==> config.mk <==
export PLATFORM = ihp-sg13g2
export DESIGN_NAME = elevator_status_display
export DESIGN_NICKNAME = d
export VERILOG_FILES = /design/src/rtl/elevator_status_display.sv
export SDC_FILE = /design/constraint.sdc
export NUM_CORES = 1
export LEC_CHECK = 0
export ABC_AREA = 1
export BUFFER_PORTS_ARGS = -buffer_cell sg13g2_buf_2
export CORE_MARGIN = 18
export CORE_UTILIZATION = 48
export CTS_BUF_LIST = sg13g2_buf_16
export DETAILED_ROUTE_END_ITERATION = 10
export GPL_ROUTABILITY_DRIVEN = 0
export PLACE_DENSITY_LB_ADDON = 0.3
export RECOVER_POWER = 25
export SLEW_MARGIN = 20
export SYNTH_ARGS = -nofsm -noshare
export SYNTH_HDL_FRONTEND = slang
export SYNTH_SLANG_ARGS = --single-unit
==> constraint.sdc <==
create_clock -name clk -period 1.79 [get_ports clk]
set_input_delay 0.358 -clock clk [delete_from_list [all_inputs] [get_ports clk]]
set_output_delay 0.358 -clock clk [all_outputs]
set_load 0.02 [all_outputs]
==> src/rtl/elevator_status_display.sv <==
// Registered seven-segment status panel: direction, floor and door message, plus arrival blink.
// Build option ELEV_STATUS_DISPLAY_BLINK_EN enables the arrival blink FSM and its tick counter.
module elevator_status_display #(
    parameter  int MAX_FLOOR     = 32,
    parameter  int TICK_DIV      = 12_500_000,
    parameter  int ARRIVE_BLINKS = 3,
    parameter  int LEAD_ZERO     = 1,
    localparam int FLOOR_W       = $clog2(MAX_FLOOR + 1)
) (
    input  logic               clk,
    input  logic               rst_n,
    input  logic [FLOOR_W-1:0] current_floor,
    input  logic [1:0]         report_dir,
    input  logic               door_open,
    output logic [6:0]         HEX7_O,
    output logic [6:0]         HEX6_O,
    output logic [6:0]         HEX5_O,
    output logic [6:0]         HEX4_O,
    output logic [6:0]         HEX3_O,
    output logic [6:0]         HEX2_O,
    output logic [6:0]         HEX1_O,
    output logic [6:0]         HEX0_O,
    output logic               arrived
);

    localparam logic [1:0] DIR_UP   = 2'b00;
    localparam logic [1:0] DIR_STOP = 2'b01;
    localparam logic [1:0] DIR_DOWN = 2'b10;

    localparam logic [6:0] SEG_U     = 7'b1000001;
    localparam logic [6:0] SEG_P     = 7'b0001100;
    localparam logic [6:0] SEG_D     = 7'b0100001;
    localparam logic [6:0] SEG_O     = 7'b1000000;
    localparam logic [6:0] SEG_W     = 7'b0010101;
    localparam logic [6:0] SEG_N     = 7'b0101011;
    localparam logic [6:0] SEG_S     = 7'b0010010;
    localparam logic [6:0] SEG_T     = 7'b0000111;
    localparam logic [6:0] SEG_E     = 7'b0000110;
    localparam logic [6:0] SEG_DASH  = 7'b0111111;
    localparam logic [6:0] SEG_BLANK = 7'b1111111;

    if (MAX_FLOOR < 1 || MAX_FLOOR > 99 || TICK_DIV < 2 ||
        ARRIVE_BLINKS < 1 || ARRIVE_BLINKS > 15) begin : g_param_check
        $error("elevator_status_display: parameter out of range");
    end

    function automatic logic [6:0] f_digit(input logic [3:0] d);
        case (d)
            4'd0:    f_digit = 7'b1000000;
            4'd1:    f_digit = 7'b1111001;
            4'd2:    f_digit = 7'b0100100;
            4'd3:    f_digit = 7'b0110000;
            4'd4:    f_digit = 7'b0011001;
            4'd5:    f_digit = 7'b0010010;
            4'd6:    f_digit = 7'b0000010;
            4'd7:    f_digit = 7'b1111000;
            4'd8:    f_digit = 7'b0000000;
            4'd9:    f_digit = 7'b0010000;
            default: f_digit = SEG_BLANK;
        endcase
    endfunction

    // Stage 1: input capture; the reserved direction code 11 is folded into STOP here.
    logic [FLOOR_W-1:0] r_floor;
    logic [1:0]         r_dir;
    logic [1:0]         r_dir_d;
    logic               r_door;

    always_ff @(posedge clk or negedge rst_n) begin
        if (!rst_n) begin
            r_floor <= '0;
            r_dir   <= DIR_STOP;
            r_dir_d <= DIR_STOP;
            r_door  <= 1'b0;
        end else begin
            r_floor <= current_floor;
            r_dir   <= (report_dir == 2'b11) ? DIR_STOP : report_dir;
            r_dir_d <= r_dir;
            r_door  <= door_open;
        end
    end

    logic w_moving;
    logic w_arrive;

    assign w_moving = (r_dir != DIR_STOP);
    assign w_arrive = (r_dir_d != DIR_STOP) && !w_moving;

    logic [6:0] w_floor7;
    logic [3:0] w_tens;
    logic [3:0] w_ones;
    logic       w_floor_ok;
    logic [6:0] w_floor_hex5;
    logic [6:0] w_floor_hex4;

    assign w_floor7   = 7'(r_floor);
    assign w_tens     = 4'(w_floor7 / 7'd10);
    assign w_ones     = 4'(w_floor7 % 7'd10);
    assign w_floor_ok = (w_floor7 != 7'd0) && (w_floor7 <= 7'(MAX_FLOOR));

    always_comb begin
        w_floor_hex5 = SEG_DASH;
        w_floor_hex4 = SEG_DASH;
        if (w_floor_ok) begin
            w_floor_hex5 = (w_floor7 < 7'd10 && LEAD_ZERO == 0) ? SEG_BLANK : f_digit(w_tens);
            w_floor_hex4 = f_digit(w_ones);
        end
    end

    logic [27:0] w_msg;

    always_comb begin
        w_msg = {4{SEG_BLANK}};
        if (r_dir == DIR_DOWN) begin
            w_msg = {SEG_D, SEG_O, SEG_W, SEG_N};
        end else if (r_dir == DIR_STOP) begin
            w_msg = r_door ? {SEG_O, SEG_P, SEG_E, SEG_N} : {SEG_S, SEG_T, SEG_O, SEG_P};
        end
    end

    // Stage 2: every digit except the floor pair, plus the arrival pulse.
    logic [6:0] r_hex7;
    logic [6:0] r_hex6;
    logic [6:0] r_hex5;
    logic [6:0] r_hex4;
    logic [6:0] r_hex3;
    logic [6:0] r_hex2;
    logic [6:0] r_hex1;
    logic [6:0] r_hex0;
    logic       r_arrived;

    always_ff @(posedge clk or negedge rst_n) begin
        if (!rst_n) begin
            r_hex7    <= SEG_BLANK;
            r_hex6    <= SEG_BLANK;
            r_hex3    <= SEG_BLANK;
            r_hex2    <= SEG_BLANK;
            r_hex1    <= SEG_BLANK;
            r_hex0    <= SEG_BLANK;
            r_arrived <= 1'b0;
        end else begin
            r_hex7    <= (r_dir == DIR_UP) ? SEG_U : SEG_BLANK;
            r_hex6    <= (r_dir == DIR_UP) ? SEG_P : SEG_BLANK;
            {r_hex3, r_hex2, r_hex1, r_hex0} <= w_msg;
            r_arrived <= w_arrive;
        end
    end

`ifdef ELEV_STATUS_DISPLAY_BLINK_EN
    localparam int TICK_W = $clog2(TICK_DIV);

    typedef enum logic [1:0] {
        ST_IDLE   = 2'd0,
        ST_BL_OFF = 2'd1,
        ST_BL_ON  = 2'd2
    } blink_state_t;

    blink_state_t      r_state;
    logic [3:0]        r_pairs;
    logic [TICK_W-1:0] r_tick_cnt;
    logic              w_tick;

    assign w_tick = (r_tick_cnt == TICK_W'(TICK_DIV - 1));

    // The floor pair is owned by the blink FSM so the blank lands on the same edge as the state change.
    always_ff @(posedge clk or negedge rst_n) begin
        if (!rst_n) begin
            r_state    <= ST_IDLE;
            r_pairs    <= 4'd0;
            r_tick_cnt <= '0;
            r_hex5     <= SEG_BLANK;
            r_hex4     <= SEG_BLANK;
        end else begin
            if (w_arrive || w_tick) begin
                r_tick_cnt <= '0;
            end else begin
                r_tick_cnt <= r_tick_cnt + TICK_W'(1);
            end
            r_hex5 <= w_floor_hex5;
            r_hex4 <= w_floor_hex4;
            if (w_moving) begin
                r_state <= ST_IDLE;
            end else if (w_arrive) begin
                r_state <= ST_BL_OFF;
                r_pairs <= 4'(ARRIVE_BLINKS);
                r_hex5  <= SEG_BLANK;
                r_hex4  <= SEG_BLANK;
            end else begin
                case (r_state)
                    ST_IDLE: begin
                        r_state <= ST_IDLE;
                    end
                    ST_BL_OFF: begin
                        if (w_tick) begin
                            r_state <= ST_BL_ON;
                        end else begin
                            r_hex5 <= SEG_BLANK;
                            r_hex4 <= SEG_BLANK;
                        end
                    end
                    ST_BL_ON: begin
                        if (w_tick) begin
                            if (r_pairs > 4'd1) begin
                                r_state <= ST_BL_OFF;
                                r_pairs <= r_pairs - 4'd1;
                                r_hex5  <= SEG_BLANK;
                                r_hex4  <= SEG_BLANK;
                            end else begin
                                r_state <= ST_IDLE;
                            end
                        end
                    end
                    default: begin
                        r_state <= ST_IDLE;
                    end
                endcase
            end
        end
    end
`else
    always_ff @(posedge clk or negedge rst_n) begin
        if (!rst_n) begin
            r_hex5 <= SEG_BLANK;
            r_hex4 <= SEG_BLANK;
        end else begin
            r_hex5 <= w_floor_hex5;
            r_hex4 <= w_floor_hex4;
        end
    end
`endif

    assign HEX7_O  = r_hex7;
    assign HEX6_O  = r_hex6;
    assign HEX5_O  = r_hex5;
    assign HEX4_O  = r_hex4;
    assign HEX3_O  = r_hex3;
    assign HEX2_O  = r_hex2;
    assign HEX1_O  = r_hex1;
    assign HEX0_O  = r_hex0;
    assign arrived = r_arrived;

endmodule

==> ihp-sg13g2_excerpts/config.mk <==
# Excerpt of ihp-sg13g2/config.mk
# A value set with ?= is a default, which the design's own settings replace.
export DONT_USE_CELLS += \
sg13g2_lgcp_1 \
sg13g2_sighold \
sg13g2_slgcp_1 \
sg13g2_dfrbp_2
export IO_PLACER_V ?= Metal2
export IO_PLACER_H ?= Metal3
export MIN_ROUTING_LAYER    ?= Metal2
export MAX_ROUTING_LAYER    ?= Metal5
==> ihp-sg13g2_excerpts/tech.lef <==
# Excerpt of ihp-sg13g2/lef/sg13g2_tech.lef
LAYER Metal2
  TYPE ROUTING ;
  DIRECTION VERTICAL ;
  PITCH 0.48 ;
  WIDTH 0.20 ;
END Metal2
LAYER Metal3
  TYPE ROUTING ;
  DIRECTION HORIZONTAL ;
  PITCH 0.42 ;
  WIDTH 0.20 ;
END Metal3
LAYER Metal4
  TYPE ROUTING ;
  DIRECTION VERTICAL ;
  PITCH 0.48 ;
  WIDTH 0.20 ;
END Metal4
LAYER Metal5
  TYPE ROUTING ;
  DIRECTION HORIZONTAL ;
  PITCH 0.42 ;
  WIDTH 0.20 ;
END Metal5
# Excerpt of ihp-sg13g2/lef/sg13g2_stdcell.lef
SITE CoreSite
  CLASS CORE ;
  SIZE 0.48 BY 3.78 ;
END CoreSite
==> ihp-sg13g2_excerpts/setRC.tcl <==
# Excerpt of ihp-sg13g2/setRC.tcl
# Resistance in kohm and capacitance in pF, per um of wire. Final timing uses extracted values instead.
set_layer_rc -layer Metal2 -resistance 2.53519E-03 -capacitance 1.69121E-04
set_layer_rc -layer Metal3 -resistance 1.54329E-03 -capacitance 1.82832E-04
set_layer_rc -layer Metal4 -resistance 6.31424E-04 -capacitance 1.66454E-04
set_layer_rc -layer Metal5 -resistance 6.84051E-04 -capacitance 8.57431E-05
set_wire_rc -signal -resistance 2.07259E-03 -capacitance 1.73072E-04
set_wire_rc -clock -resistance 2.48603E-03 -capacitance 1.44812E-04
==> ihp-sg13g2_excerpts/cells.lib <==
/* Parts of the Liberty data used for synthesis and timing (excerpt, values as in the source).
   Cells: for some kinds of gate, the type with the most total area after synthesis of run 1. Some
   cells of the worst setup path after synthesis of run 1 are included. Some of that path's arcs
   have their delay table, in full. The other tables are samples, cut to their first index points.
   Everything else is left out. */
/* ihp-sg13g2/lib/sg13g2_stdcell_typ_1p20V_25C.lib */
library (sg13g2_stdcell_typ_1p20V_25C) {
  delay_model : table_lookup;
  capacitive_load_unit (1,pf);
  leakage_power_unit : "1pW";
  time_unit : "1ns";
  voltage_unit : "1V";
  nom_temperature : 25;
  nom_voltage : 1.2;
  operating_conditions (sg13g2_stdcell_typ_1p20V_25C) {
    process : 1;
    temperature : 25;
    voltage : 1.2;
  }
  lu_table_template (TIMING_DELAY_7x7ds1) {
    variable_1 : input_net_transition;
    variable_2 : total_output_net_capacitance;
  }
  power_lut_template (passive_POWER_7x1ds1) {
    variable_1 : input_transition_time;
  }
  cell (sg13g2_a21oi_1) {
    area : 9.072;
    cell_leakage_power : 114.477;
    pin (Y) {
      direction : "output";
      function : "!((A1*A2)+B1)";
      max_capacitance : 0.3;
      timing () {
        related_pin : "A1";
        timing_sense : negative_unate;
        timing_type : combinational;
        cell_rise (TIMING_DELAY_7x7ds1) {
          index_1 ("0.0186, 0.0966, 0.174, 0.3294, 0.6408, 1.263, 2.5074");
          index_2 ("0.001, 0.0234, 0.039, 0.0648, 0.108, 0.18, 0.3");
          values ( \
            "0.0469102, 0.178703, 0.268736, 0.417645, 0.666346, 1.08112, 1.77306", \
            "0.0726478, 0.211162, 0.301619, 0.450773, 0.700058, 1.11469, 1.80719", \
            "0.0867366, 0.238452, 0.33006, 0.479457, 0.728737, 1.14493, 1.8359", \
            "0.104241, 0.286579, 0.384197, 0.536899, 0.787412, 1.20277, 1.8944", \
            "0.123357, 0.362764, 0.476565, 0.644055, 0.90416, 1.32262, 2.015", \
            "0.142695, 0.469674, 0.613915, 0.814119, 1.10644, 1.5496, 2.25152", \
            "0.167298, 0.610371, 0.806202, 1.06678, 1.42268, 1.93598, 2.69387" \
          );
        }
      }
    }
    pin (A1) {
      direction : "input";
      capacitance : 0.00301392;
    }
    pin (A2) {
      direction : "input";
      capacitance : 0.00304949;
    }
    pin (B1) {
      direction : "input";
      capacitance : 0.00287829;
    }
  }
  cell (sg13g2_buf_1) {
    area : 7.2576;
    cell_leakage_power : 110.317;
    pin (X) {
      direction : "output";
      function : "A";
      max_capacitance : 0.3;
    }
    pin (A) {
      direction : "input";
      capacitance : 0.00226339;
    }
  }
  cell (sg13g2_dfrbpq_1) {
    area : 48.9888;
    cell_leakage_power : 510.516;
    pin (Q) {
      direction : "output";
      function : "IQ";
      max_capacitance : 0.3;
      timing () {
        related_pin : "CLK";
        timing_sense : non_unate;
        timing_type : rising_edge;
        cell_rise (TIMING_DELAY_7x7ds1) {
          index_1 ("0.0186, 0.0966, 0.174, 0.3294, 0.6408, 1.263, 2.5074");
          index_2 ("0.001, 0.0234, 0.039, 0.0648, 0.108, 0.18, 0.3");
          values ( \
            "0.156312, 0.221556, 0.264872, 0.336742, 0.456284, 0.655461, 0.98727", \
            "0.193883, 0.259702, 0.303134, 0.374646, 0.494267, 0.693571, 1.02603", \
            "0.219552, 0.28525, 0.328671, 0.400172, 0.519756, 0.718981, 1.05283", \
            "0.258003, 0.323679, 0.367198, 0.438686, 0.558207, 0.75734, 1.0894", \
            "0.313349, 0.378983, 0.422406, 0.494019, 0.613563, 0.812697, 1.14462", \
            "0.389671, 0.455303, 0.498808, 0.570266, 0.689911, 0.889149, 1.22102", \
            "0.492522, 0.55849, 0.601935, 0.673454, 0.793027, 0.992345, 1.32417" \
          );
        }
      }
    }
    pin (CLK) {
      direction : "input";
      capacitance : 0.00276968;
      internal_power () {
        rise_power (passive_POWER_7x1ds1) {
          index_1 ("0.0186, 0.0966");
          values ( \
            "0.0110468, 0.0106605" \
          );
        }
      }
    }
    pin (D) {
      direction : "input";
      capacitance : 0.00141962;
    }
    pin (RESET_B) {
      direction : "input";
      capacitance : 0.00508666;
    }
    ff (IQ,IQN) {
      clear : "RESET_B'";
      clocked_on : "CLK";
      next_state : "D";
    }
  }
  cell (sg13g2_inv_1) {
    area : 5.4432;
    cell_leakage_power : 63.0032;
    pin (Y) {
      direction : "output";
      function : "!(A)";
      max_capacitance : 0.3;
    }
    pin (A) {
      direction : "input";
      capacitance : 0.00286745;
    }
  }
  cell (sg13g2_nand2_2) {
    area : 10.8864;
    pin (Y) {
      direction : "output";
      function : "!(A*B)";
      max_capacitance : 0.6;
      timing () {
        related_pin : "A";
        timing_sense : negative_unate;
        timing_type : combinational;
        cell_fall (TIMING_DELAY_7x7ds1) {
          index_1 ("0.0186, 0.0966, 0.174, 0.3294, 0.6408, 1.263, 2.5074");
          index_2 ("0.001, 0.0468, 0.078, 0.1296, 0.216, 0.36, 0.6");
          values ( \
            "0.027759, 0.128487, 0.194985, 0.3049, 0.488909, 0.795165, 1.30555", \
            "0.0486642, 0.169885, 0.237191, 0.347275, 0.531201, 0.837848, 1.34838", \
            "0.0604594, 0.205843, 0.277278, 0.388975, 0.572965, 0.879277, 1.39052", \
            "0.0763355, 0.262417, 0.345925, 0.467489, 0.655471, 0.962134, 1.4726", \
            "0.099341, 0.346731, 0.452737, 0.598365, 0.809961, 1.12933, 1.64114", \
            "0.131764, 0.467953, 0.607116, 0.796369, 1.05556, 1.42464, 1.97195", \
            "0.178595, 0.631576, 0.82412, 1.07624, 1.41814, 1.88283, 2.53313" \
          );
        }
      }
    }
    pin (A) {
      direction : "input";
      capacitance : 0.00559162;
    }
    pin (B) {
      direction : "input";
      capacitance : 0.00571313;
    }
  }
}
# Word-level counts from Yosys, hierarchy flattened
# Memory sizes are Yosys's and may differ from the RTL's.
# Index checks and enable logic that the tools add are counted.
totals:
  out_inout_bits: 57
  romBits: 224
  regBits: 68
  inputBits: 11
  wordCells: 36
  memories: 2
op_classes:
  n_div: 2
  eq_ne: 5
  mux: 8
  reduce_logical: 5
  n_lt_le_gt_ge: 1
mem_list:
  columns: ["memory", "depth", "word_bits", "rd", "rd_ports_with_merged_regs", "write_ports", "line_no", "text"]
  rows:
  - ["(name not given)", 16, 7, 1, 0, 0, "48", "case (d)"]
  - ["(name not given)", 16, 7, 1, 0, 0, "48", null]
op_table:
  columns: ["operator", "count"]
  rows:
  - ["$mux 28", 3]
  - ["$mux 7", 3]
  - ["$div 6x4->7 const B", 1]
  - ["$mod 6x4->7 const B", 1]
  - ["$reduce_bool 7->1", 1]
  - ["$le 6x6->1 const B", 1]
  - ["$mux 6", 1]
  - ["$eq 2x2->1 const B", 2]
  - ["$ne 2x1->1 const B", 2]
  - ["$eq 2x1->1 const B", 1]
  - ["$logic_and 1x1->1", 2]
  - ["$logic_not 2->1", 1]
  - ["$mux 2", 1]
  - ["$logic_not 1->1", 1]

# Longest topological paths before layout
# Gate-level depths: netlist of run 1.
logic_depth:
  ltp_word: 3
  mapped_depth: 14
  ltp_nobuf: 14

# Worst setup path after synthesis of run 1
# Ideal clock, no wire load.
synth_path:
  path_kind: "register to register"
  start: "register r_floor[5]"
  end: "register r_hex4[6] (netlist: HEX4_O[6])"
  arrival_time_ps: 1114
  n_path_buf: 0
  path_stages_with_launch: 14
  setup_time_ps: 127
  synth_period_minus_slack_ps: 1241
  slack_ps: 549
  required_time_ps: 1663
  cell_sequence: "dfrbpq_1 > inv_2 > nand2_2 > nand3_1 > nand2_2 > nand2_2 > nand2_2 > nand2_2 > nand3_1 > nand3_1 > nand2_2 > nand2_2 > a21oi_1 > nand3b_1"
synth_via:
  elab_chain_cells: 3
synth_rtl:
  columns: ["element", "line_no", "text"]
  rows:
  - ["start: declaration", "64", "logic [FLOOR_W-1:0] r_floor;"]
  - ["start signal: assignment", "76", "r_floor <= current_floor;"]
  - ["$mod 6x4->7 (tied with other cells)", "98", "assign w_ones = 4'(w_floor7 % 7'd10);"]
  - ["$mem_v2 16x7 or $logic_and 1x1->1 (tied branches)", null, null]
  - ["$mux 7 *", "104", "if (w_floor_ok) begin"]
  - ["end signal: assignment", "227", "r_hex4 <= w_floor_hex4;"]
  - ["end: declaration", "125", "logic [6:0] r_hex4;"]
# Mark *: on every way between the ends. The rest lies on a longest branch, timed or not.

# Final worst setup path of run 1
layout_path:
  start: "register r_floor[5]"
  end: "register r_hex4[3] (netlist: HEX4_O[3])"
# Same word-level chain as after synthesis.

# Cells and area after synthesis of run 1, for the excerpt's cell types
synth_cell_usage:
  columns: ["lib_cell", "count", "area_um2"]
  rows:
  - ["dfrbpq_1", 32, 1567.6]
  - ["buf_1", 36, 261.3]
  - ["inv_1", 29, 157.9]
  - ["a21oi_1", 12, 108.9]
  - ["nand2_2", 9, 98.0]
  - ["other types (16)", 52, 444.5]
  - ["all cells", 170, 2638.1]

# Slew, load and delay along the worst setup path after synthesis of run 1
# Ideal clock, no wire load.
synth_path_start:
  path_kind: "register to register"
  launch_clock_arrival_ns: 0.0000
synth_arcs:
  columns: ["lib_cell", "pins", "edges", "in_slew_ns", "load_cap_pF", "arc_delay_ns"]
  rows:
  - ["dfrbpq_1", "CLK->Q", "rise->rise", 0.0000, 0.0268, 0.2219]
  - ["inv_2", "A->Y", "rise->fall", 0.1167, 0.0086, 0.0513]
  - ["nand2_2", "A->Y", "fall->rise", 0.0356, 0.0062, 0.0326]
  - ["nand3_1", "C->Y", "rise->fall", 0.0322, 0.0114, 0.1249]
  - ["nand2_2", "A->Y", "fall->rise", 0.1203, 0.0086, 0.0580]
  - ["nand2_2", "A->Y", "rise->fall", 0.0464, 0.0055, 0.0458]
  - ["nand2_2", "A->Y", "fall->rise", 0.0344, 0.0144, 0.0450]
  - ["nand2_2", "A->Y", "rise->fall", 0.0455, 0.0057, 0.0460]
  - ["nand3_1", "A->Y", "fall->rise", 0.0345, 0.0140, 0.0697]
  - ["nand3_1", "B->Y", "rise->fall", 0.0859, 0.0114, 0.1418]
  - ["nand2_2", "A->Y", "fall->rise", 0.1208, 0.0057, 0.0518]
  - ["nand2_2", "A->Y", "rise->fall", 0.0411, 0.0116, 0.0584]
  - ["a21oi_1", "A1->Y", "fall->rise", 0.0500, 0.0061, 0.0877]
  - ["nand3b_1", "B->Y", "rise->fall", 0.0811, 0.0014, 0.0789]
synth_path_end:
  arrival_time_ns: 1.1137
  required_time_ns: 1.6626
  slack_ns: 0.5489

==> metrics, run 1 <==
status completed; DIE AREA around 12000 um^2; DR iter-0 viols between 50 and 60; Worst EP required around 1800 ps; hold_sp r_dir[0]; Fin Hold WS between 200 and 250 ps; wire length per cell around 22 um; Fin. Hold Viols 0; Syn Area/Cell 15.52 um^2; Sequential Power Share a little under half; Post-Route Skew about 1.3 ps; reg2reg end HEX4_O[3]; synth unique cells 21; H-Tree Depth 3; Comb pwr share between 10% and 20%; Num CTS Buffers 9; worst path bufs/invs 0; Placeable Area ~5300 um^2; Hold Path Class register to register; hold path depth 0; Synth area leaders dfrbpq_1 59%, buf_1 9.9%, inv_1 6.0%, a21oi_1 4.1%, nand3_1 3.8%; slowest stage delay, CP around 260 ps; Antenna Nets Post-Route 0; Register-to-Register Setup Slack 320 ps; max_cap viols 0; Via Count 1090; leading area contributor after synthesis dfrbpq_1; Die Wd 110.1 um; mapped cell area between 2000 and 3000 um^2; min cycle time layout 1468 ps; commonest cells in the netlist 36 x buf_1, 32 x dfrbpq_1, 29 x inv_1; Static Leakage 141.0 nW; gr usage total under 10%; FP Rows 19; Hold Buf Count CTS 0; DR WL Metal4 47 um; Hold Path Sink r_dir_d[0]; crit end category register; pwr dens around 650 nW/um^2; worst path cell trace nand3_1, nand3_1, nand2_2, nand2_2, nand2_2, nand2_2, nand3_1, nand3_1, nand3_1, a21oi_1, a21oi_1; CP Launch Type register; PortBufs between 60 and 70; max-fanout violation count 0; initial antenna violation count 0; Ys Warns 1; First-pass DRT Iterations 4; count leader, synth buf_1; Slew headroom roughly 90%; TritonCTS clock tree done; worst r2r src r_floor[5]; Metal3 wire len between 2000 and 2500 um; Cells after DPL just over 200; arrival time at the worst endpoint 1500 ps; crit-path max FO 7; largest net degree at the start of global routing 11; Pint 1.826 mW; Worst path slowest cell dfrbpq_1; total wire length 4645 um; Post-CTS Setup Bufs 0; Synth-to-Final Area Change 29.78%; R2R cell count 11; Psw around 400 uW; io pins between 60 and 70; starting density of the core about half; Antenna Cells 0; final setup fails 0; Max clock buf depth 2; fillers roughly 270; Tcrit/Tclk final 81.98%; total grt overflow 0; dpl hpwl 3728 um; TAP cells 0; RSZ-0062 raised after global routing no; DRT Metal2 WL approximately 2300 um; post-DR vias/cell 5.046; Worst path depth 11; first-pass GRT wire length around 7000 um; Critical Path Most Common Cell nand3_1; cell class contributing the biggest share of worst-path delay simple AND/OR/NAND/NOR gates; # clock sinks 32; Slew Limit Fails 0; Die Y 110.1 um; share of the synthesized area in the top cell type approximately three fifths; Peak VDD IR just under 5 mV; FMAX between 0.6 and 0.7 GHz; Root Buffer Master buf_16; Net Sw Frac between 15 and 20%; Resized cells post-CTS 0; Final Non-Filler Cells 216; Clk pwr share between 40 and 50%; Overall Power around 2.2 mW; Seq cells post-synth 32; Fin Setup TNS 0 ps; Post-synth top flop dfrbpq_1; Seq/Total Area, Yosys around three fifths; Crit Path Class register to register; proportion of layout cells with a drive suffix above 1 37.96%; Least-Margin Pin Slew between 200 and 250 ps; Mapped Cells 170; NumNets Final 229; worst skew pair latency 150 ps; Reg clk slew, reported paths roughly 20 ps; vias in the first global route between 1000 and 1500; # DRC 0
[sequential cells by signal (all words and copies together) (netlist names)]
signal / cells
HEX1_O: 4
HEX2_O: 2
HEX4_O: 7
HEX5_O: 6
HEX7_O: 1
arrived: 1
r_dir: 2
r_dir_d: 2
r_door: 1
r_floor: 6
[routing by layer]
metal	track usage, %	share of wire (%)	vias to the layer above
Metal4	0	1.0	0
Metal3	8.669	49	13
Metal5	0	0	-
Metal2	14.01	50	476
Metal1	-	-	601
[per-stage QoR]
stage | instance area [um^2] | setup slack, ps | util (%)
after floorplan | 2667 | 548.9 | -
after global placement | 3012 | 472.3 | 57.10
after detailed placement | 3012 | 377.1 | 57.10
after CTS | 3420 | 344.3 | 64.84
after global routing | 3424 | 202.0 | 64.91
final | 3424 | 322.5 | 64.91
[cell usage in the layout (no fill, tap or decap)]
| cell | Yosys | final |
|---|---|---|
| xnor2_1 | 1 | 1 |
| nand2_1 | 12 | 12 |
| nor2_1 | 11 | 11 |
| nand3_1 | 11 | 11 |
| buf_16 | 0 | 9 |
| nand3b_1 | 1 | 1 |
| inv_2 | 3 | 3 |
| o21ai_1 | 1 | 1 |
| a21o_1 | 1 | 1 |
| nor2b_1 | 3 | 3 |
| nand2b_1 | 1 | 1 |
| nor3_1 | 1 | 1 |
| and2_1 | 1 | 1 |
| dfrbpq_1 | 32 | 32 |
| nand4_1 | 2 | 2 |
| and3_1 | 1 | 1 |
| buf_2 | 0 | 60 |
| a21oi_1 | 12 | 12 |
| inv_1 | 29 | 29 |
| nand2_2 | 9 | 9 |
| nor2_2 | 1 | 1 |
| tiehi | 1 | 5 |
| buf_1 | 36 | 9 |
[cells by family after synthesis]
kind of cell           share of synthesized area, %
buffers and inverters                         16.71
XOR/XNOR                                     0.5502
AO/OA/AOI/OAI                                 4.952
AND/OR/NAND/NOR                               18.09
other                                        0.2751
flip-flops                                    59.42
[power by group through the flow]
stage | logic, mW | registers (mW) | clock network (mW)
after global placement | 0.226 | 1.03 | 0
after CTS | 0.233 | 1.03 | 0.977
after global routing | 0.252 | 1.03 | 1.01
final | 0.231 | 1.03 | 0.965
after detailed placement | 0.231 | 1.03 | 0
after floorplan | 0.150 | 1.03 | 0
[cell type report]
type | count | area (um^2) | area share [%]
Inverter | 32 | 179.6 | 5.246
Tie cell | 5 | 36.29 | 1.060
Multi-Input combinational cell | 69 | 622.3 | 18.18
Sequential cell | 32 | 1568 | 45.79
Timing Repair Buffer | 69 | 609.6 | 17.81
Clock buffer | 9 | 408.2 | 11.92
[worst max-delay path by stage]
stage,startpoint,end,slack [ps]
after global routing,r_floor[5],HEX4_O[3],200
after floorplan,r_floor[5],HEX4_O[6],550
after CTS,r_floor[5],HEX4_O[3],340
after global placement,r_floor[5],HEX4_O[6],470
final,r_floor[5],HEX4_O[3],320
after detailed placement,r_floor[5],HEX4_O[6],380
Power figures use the tool's default switching activity.
==> run 2: changes to the inputs <==
--- a/config.mk
+++ b/config.mk
@@ -8,7 +8,7 @@
 export ABC_AREA = 1
 export BUFFER_PORTS_ARGS = -buffer_cell sg13g2_buf_2
 export CORE_MARGIN = 18
-export CORE_UTILIZATION = 48
+export CORE_UTILIZATION = 43
 export CTS_BUF_LIST = sg13g2_buf_16
 export DETAILED_ROUTE_END_ITERATION = 10
 export GPL_ROUTABILITY_DRIVEN = 0
==> constraint.sdc (replaced) <==
create_clock -name clk -period 1.3 [get_ports clk]
set_input_delay 0.26 -clock clk [delete_from_list [all_inputs] [get_ports clk]]
set_output_delay 0.26 -clock clk [all_outputs]
set_load 0.02 [all_outputs]
==> metrics, run 2 (synthesis gave the netlist of run 1 again) <==
Peak VDD IR 7.255 mV (+49%); DR iter-0 viols 31 (-45%); Antenna Cells 0 (unchanged); Hold Path Class input port to register; Fin. Hold Viols 0 (unchanged); hold_sp current_floor[4]; total grt overflow 0 (unchanged); Register-to-Register Setup Slack -50 ps (-370 ps); arrival time at the worst endpoint 1390 ps (-110 ps); Metal3 Track Usage GR 7.563% (-1.1 points); proportion of layout cells with a drive suffix above 1 41.33% (+3.4 points); Metal4 usage 0% (unchanged); gr usage total 5.058% (-0.44 points); vias in the first global route 1078 (-0.28%); Slew headroom 91.39% (about the same); Static Leakage 172.2 nW (+22%); reg2reg end HEX4_O[1]; Critical Path Most Common Cell nand2_2; post-route cell area 3527 um^2 (+3.0%); Die Y 114.3 um (+3.8%); min cycle time layout 1346 ps (-121.1 ps); slowest stage delay, CP 190 ps (-70 ps); Hold Buf Count CTS 0 (unchanged); io pins 68 (unchanged); crit-path max FO 4 (-3); Reg area 1573 um^2 (+0.35%); cell class contributing the biggest share of worst-path delay simple AND/OR/NAND/NOR gates; GRT busiest layer Metal2; worst path bufs/invs 1 (+1); TAP cells 0 (unchanged); Reg clk slew, reported paths 20 ps (about the same); Crit Path Class register to register; # DRC 0 (unchanged); Worst path depth 13 (+2); worst skew pair latency 160 ps (about the same); FMAX 0.7427 GHz (+9.0%); H-Tree Depth 3 (unchanged); fillers 320 (+19%); crit end category register; Die Wd 114.3 um (+3.8%); Synth-to-Final Area Change 33.70%; wire length per cell 20.22 um (-6.0%); Least-Margin Pin Slew 215.8 ps (+0.08416 ps); Root Buffer Master buf_16; dpl hpwl 3584 um (-3.9%); Setup WS post-layout -46.45 ps (-368.9 ps); RSZ-0062 raised after global routing yes; Post-Route Skew 2.593 ps (+1.249 ps); Tcrit/Tclk final 103.6% (+22 points); failing checks negative setup slack; worst path cell trace inv_2, nand3_1, nand3_1, nand2_2, nand2_2, nand2_2, nand2_2, nand3_1, nand3_1, nand2_2, nand2_2, nand3_1, and2_1; Multi-input gate area 651.4 um^2 (+4.7%); CP Launch Type register; DIE AREA 13070 um^2 (+7.8%); Via Count 1063 (-2.5%); First-pass DRT Iterations 4 (unchanged); Fin Setup TNS -163.5 ps (-163.5 ps); final setup fails 6 (+6); Max clock buf depth 2 (unchanged); # clock sinks 32 (unchanged); max_cap viols 0 (unchanged); initial antenna violation count 0 (unchanged); post-DR vias/cell 4.724 (-6.4%); Cell Area, Placed 3048 um^2 (+1.2%); total wire length 4549 um (-2.1%); Num CTS Buffers 9 (unchanged); Hold Path Sink r_floor[4]; Antenna Nets Post-Route 0 (unchanged); commonest non-fill, non-tap cell in the layout buf_2; Worst EP required 1340 ps (-480 ps); Placeable Area 5879 um^2 (+11%); starting density of the core 44.88% (-5.1 points); NumNets Final 238 (+3.9%); Worst path slowest cell dfrbpq_2; max-fanout violation count 0 (unchanged); grt Metal2 use 13.36% (-0.65 points); largest net degree at the start of global routing 9 (-2); worst r2r src r_floor[3]; TritonCTS clock tree done; pwr dens 874.8 nW/um^2 (+35%); status complete, but fails checks; post-layout util 60.00% (-4.9 points); Largest register FFs 7 (unchanged); FP Rows 20 (+1); most frequent cells in the layout 61 x buf_2, 29 x dfrbpq_1, 28 x inv_1; PortBufs 62 (unchanged); first-pass GRT wire length 6861 um (-3.4%); Slew Limit Fails 0 (unchanged); hold path depth 1 (+1); R2R cell count 13 (+2)
==> run 2: worst register-to-register path, stage by stage (launching register included) <==
cell,delay [ps]
dfrbpq_2,190
inv_2,40
nand3_1,90
nand3_1,110
nand2_2,70
nand2_2,40
nand2_2,70
nand2_2,40
nand3_1,130
nand3_1,120
nand2_2,60
nand2_2,60
nand3_1,120
and2_1,90
==> run 2: worst max path at each step <==
stage | start | to
global route | r_floor[3] | HEX4_O[1]
floorplan | r_floor[5] | HEX4_O[6]
detailed placement | r_floor[5] | HEX4_O[6]
global placement | r_floor[5] | HEX4_O[6]
finish | r_floor[3] | HEX4_O[1]
CTS | r_floor[3] | HEX4_O[1]
==> run 2: final cells by class <==
cell class | instances | share of cell area, %
Clock buffer | 9 | 11.57
Inverter | 32 | 5.144
Multi-Input combinational cell | 69 | 18.47
Sequential cell | 32 | 44.60
Tie cell | 5 | 1.029
Timing Repair Buffer | 78 | 19.19
==> run 2: metrics by stage <==
stage	worst slack, ps	total power [mW]	hold WS [ps]	instances
2_1_floorplan	58.93	1.628	210.2	174
3_3_place_gp	17.94	1.740	215.5	211
3_5_place_dp	-45.88	1.743	216.4	211
4_1_cts	-13.36	3.099	180.8	224
5_1_grt	-156.8	3.180	173.3	225
6_report	-46.45	3.085	189.9	225
==> run 2: metal layers <==
layer   wire length (um)  share of wire [%]
Metal2              2560                 56
Metal3              1941                 43
Metal5                 0                  0
Metal4                47                1.0
==> run 2: timing repair <==
item / CTS / global route
setup buffers: 4 / 1
pin swaps: 9 / 7
endpoints found under the hold margin: 0 / 0
endpoints found under the setup margin: 6 / 9
resized for setup: 4 / 7
==> run 2: power breakdown <==
part	internal, mW	switching, mW
Combinational	0.123	0.213
Sequential	1.40	0.0146
Clock	1.00	0.331
Total	2.53	0.559
==> run 3: changes to the inputs <==
==> constraint.sdc (replaced) <==
create_clock -name clk -period 1.21 [get_ports clk]
set_input_delay 0.242 -clock clk [delete_from_list [all_inputs] [get_ports clk]]
set_output_delay 0.242 -clock clk [all_outputs]
set_load 0.02 [all_outputs]
==> metrics, run 3 (synthesis gave the netlist of run 1 again) <==
status complete, but fails checks; failing checks negative setup slack; vias in the first global route 1173 (+8.8%); Antenna Nets Post-Route 0 (unchanged); initial antenna violation count 0 (unchanged); PortBufs 62 (unchanged); starting density of the core 44.88% (unchanged); Max clock buf depth 2 (unchanged); CP Launch Type register; slowest stage delay, CP 210 ps (+20 ps); Root Buffer Master buf_16; max-fanout violation count 0 (unchanged); Metal3 wire len 2036 um (+4.9%); io pins 68 (unchanged); Worst path slowest cell dfrbpq_2; FP Rows 20 (unchanged); total grt overflow 0 (unchanged); Placeable Area 5879 um^2 (unchanged); dpl hpwl 3572 um (-0.34%); Die Y 114.3 um (unchanged); max_cap viols 0 (unchanged); commonest non-fill, non-tap cell in the layout buf_2; First-pass DRT Iterations 4 (unchanged); Hold Buf Count CTS 0 (unchanged); Place WS -117.1 ps (-71.25 ps); Antenna Cells 0 (unchanged); TAP cells 0 (unchanged); Least-Margin Pin Slew 221.9 ps (+6.121 ps); Synth-to-Final Area Change 42.16%; RSZ-0062 raised after global routing yes; Die Wd 114.3 um (unchanged); pwr dens 901.7 nW/um^2 (+3.1%); Post-Route Skew 1.914 ps (-0.6787 ps); total wire length 5013 um (+10%); H-Tree Depth 3 (unchanged); fillers 292 (-8.8%); first-pass GRT wire length 7113 um (+3.7%); Setup WS post-layout -258.3 ps (-211.9 ps); Fin. Hold Viols 0 (unchanged); Via Count 1215 (+14%); proportion of layout cells with a drive suffix above 1 38.58% (-2.8 points); Multi-input gate area 671.3 um^2 (+3.1%); DRT Metal2 WL 2853 um (+11%); DIE AREA 13070 um^2 (unchanged); Worst EP required 1240 ps (-100 ps); Largest register FFs 7 (unchanged); Slew Limit Fails 0 (unchanged); Crit Path Class register to register; DR iter-0 viols 59 (+90%); arrival time at the worst endpoint 1500 ps (+110 ps); NumNets Final 260 (+9.2%); Top Layer Used Metal4; Reg clk slew, reported paths 20 ps (about the same); TritonCTS clock tree done; most frequent cells in the layout 63 x buf_2, 37 x buf_1, 35 x inv_1; worst skew pair latency 160 ps (about the same); Hold Path Class input port to register; DR WL Metal4 123 um (+160%); crit end category register; wire length per cell 19.74 um (-2.4%); cell class contributing the biggest share of worst-path delay simple AND/OR/NAND/NOR gates; Num CTS Buffers 9 (unchanged); Critical Path Most Common Cell nand3_1; crit-path max FO 4 (unchanged); Slew headroom 91.15% (-0.24 points); Final Non-Filler Cells 254 (+13%); Reg area 1571 um^2 (-0.12%); worst path bufs/invs 1 (unchanged); Cells after DPL 225 (+6.6%); # DRC 0 (unchanged); post-DR vias/cell 4.783 (+1.2%); gr usage total 5.155% (+0.097 points); final setup fails 9 (+3); Peak VDD IR 4.246 mV (-41%); Tcrit/Tclk final 121.3% (+18 points); worst path cell trace nand3_1, nand3_1, nand2_2, nand2_2, nand2_2, nand2_2, nand3_1, nand3_1, buf_1, nand3_1, a21oi_2, a21oi_1; Static Leakage 164.2 nW (-4.7%); # clock sinks 32 (unchanged); largest net degree at the start of global routing 9 (unchanged); FMAX 0.6811 GHz (-8.3%); min cycle time layout 1468 ps (+121.9 ps)
run 3: cell count changes in the layout (fill, tap and decap cells not counted), sizes merged:
cell	delta
inv	+7
buf	+22
run 3: stage by stage:
stage | setup TNS (ps) | util, % | area (um^2) | total power, mW | hold slack [ps]
after floorplan | 0 | - | 2669 | 1.750 | 210.2
after global placement | -169.4 | 53.64 | 3153 | 1.884 | 215.7
after detailed placement | -532.6 | 53.64 | 3153 | 1.886 | 215.9
after CTS | -519.7 | 62.75 | 3689 | 3.396 | 164.4
after global routing | -2835 | 63.80 | 3750 | 3.493 | 161.8
final | -1548 | 63.80 | 3750 | 3.382 | 173.8
run 3: layer usage:
metal	global-route usage [%]	vias up
Metal3	7.563	24
Metal1	-	667
Metal4	0	0
Metal5	0	-
Metal2	13.81	524
run 3: layout make-up:
type | count | share of cell area (%)
clock buffer | 9 | 10.89
tie | 5 | 0.9676
timing repair buffer | 100 | 22.40
clock inverter | 7 | 1.016
inverter | 32 | 4.935
sequential | 32 | 41.90
multi-input combinational | 69 | 17.90
run 3: power by group:
group	internal, mW	switching (mW)
Combinational	0.148	0.241
Clock	1.09	0.376
Sequential	1.50	0.0169
Total	2.75	0.634
run 3: worst paths after layout:
check / start / endpoint / slack, ps / depth (start not counted)
worst max-delay path: r_floor[5] / HEX4_O[3] / -260 / 12
worst min-delay path: current_floor[2] / r_floor[2] / 170 / 1
worst max register to register: r_floor[5] / HEX4_O[3] / -260 / 12
worst min register to register: r_dir[0] / r_dir_d[0] / 230 / 0
max in group asynchronous: rst_n / HEX1_O[2] / 550 / 2
min in group asynchronous: rst_n / r_dir_d[1] / 370 / 1
run 3: what timing repair did:
action,4_1_cts,5_1_grt
endpoints found under the setup margin,6,12
pin swaps,5,11
gates resized for setup,7,8
setup buffers,8,18
endpoints found under the hold margin,0,0
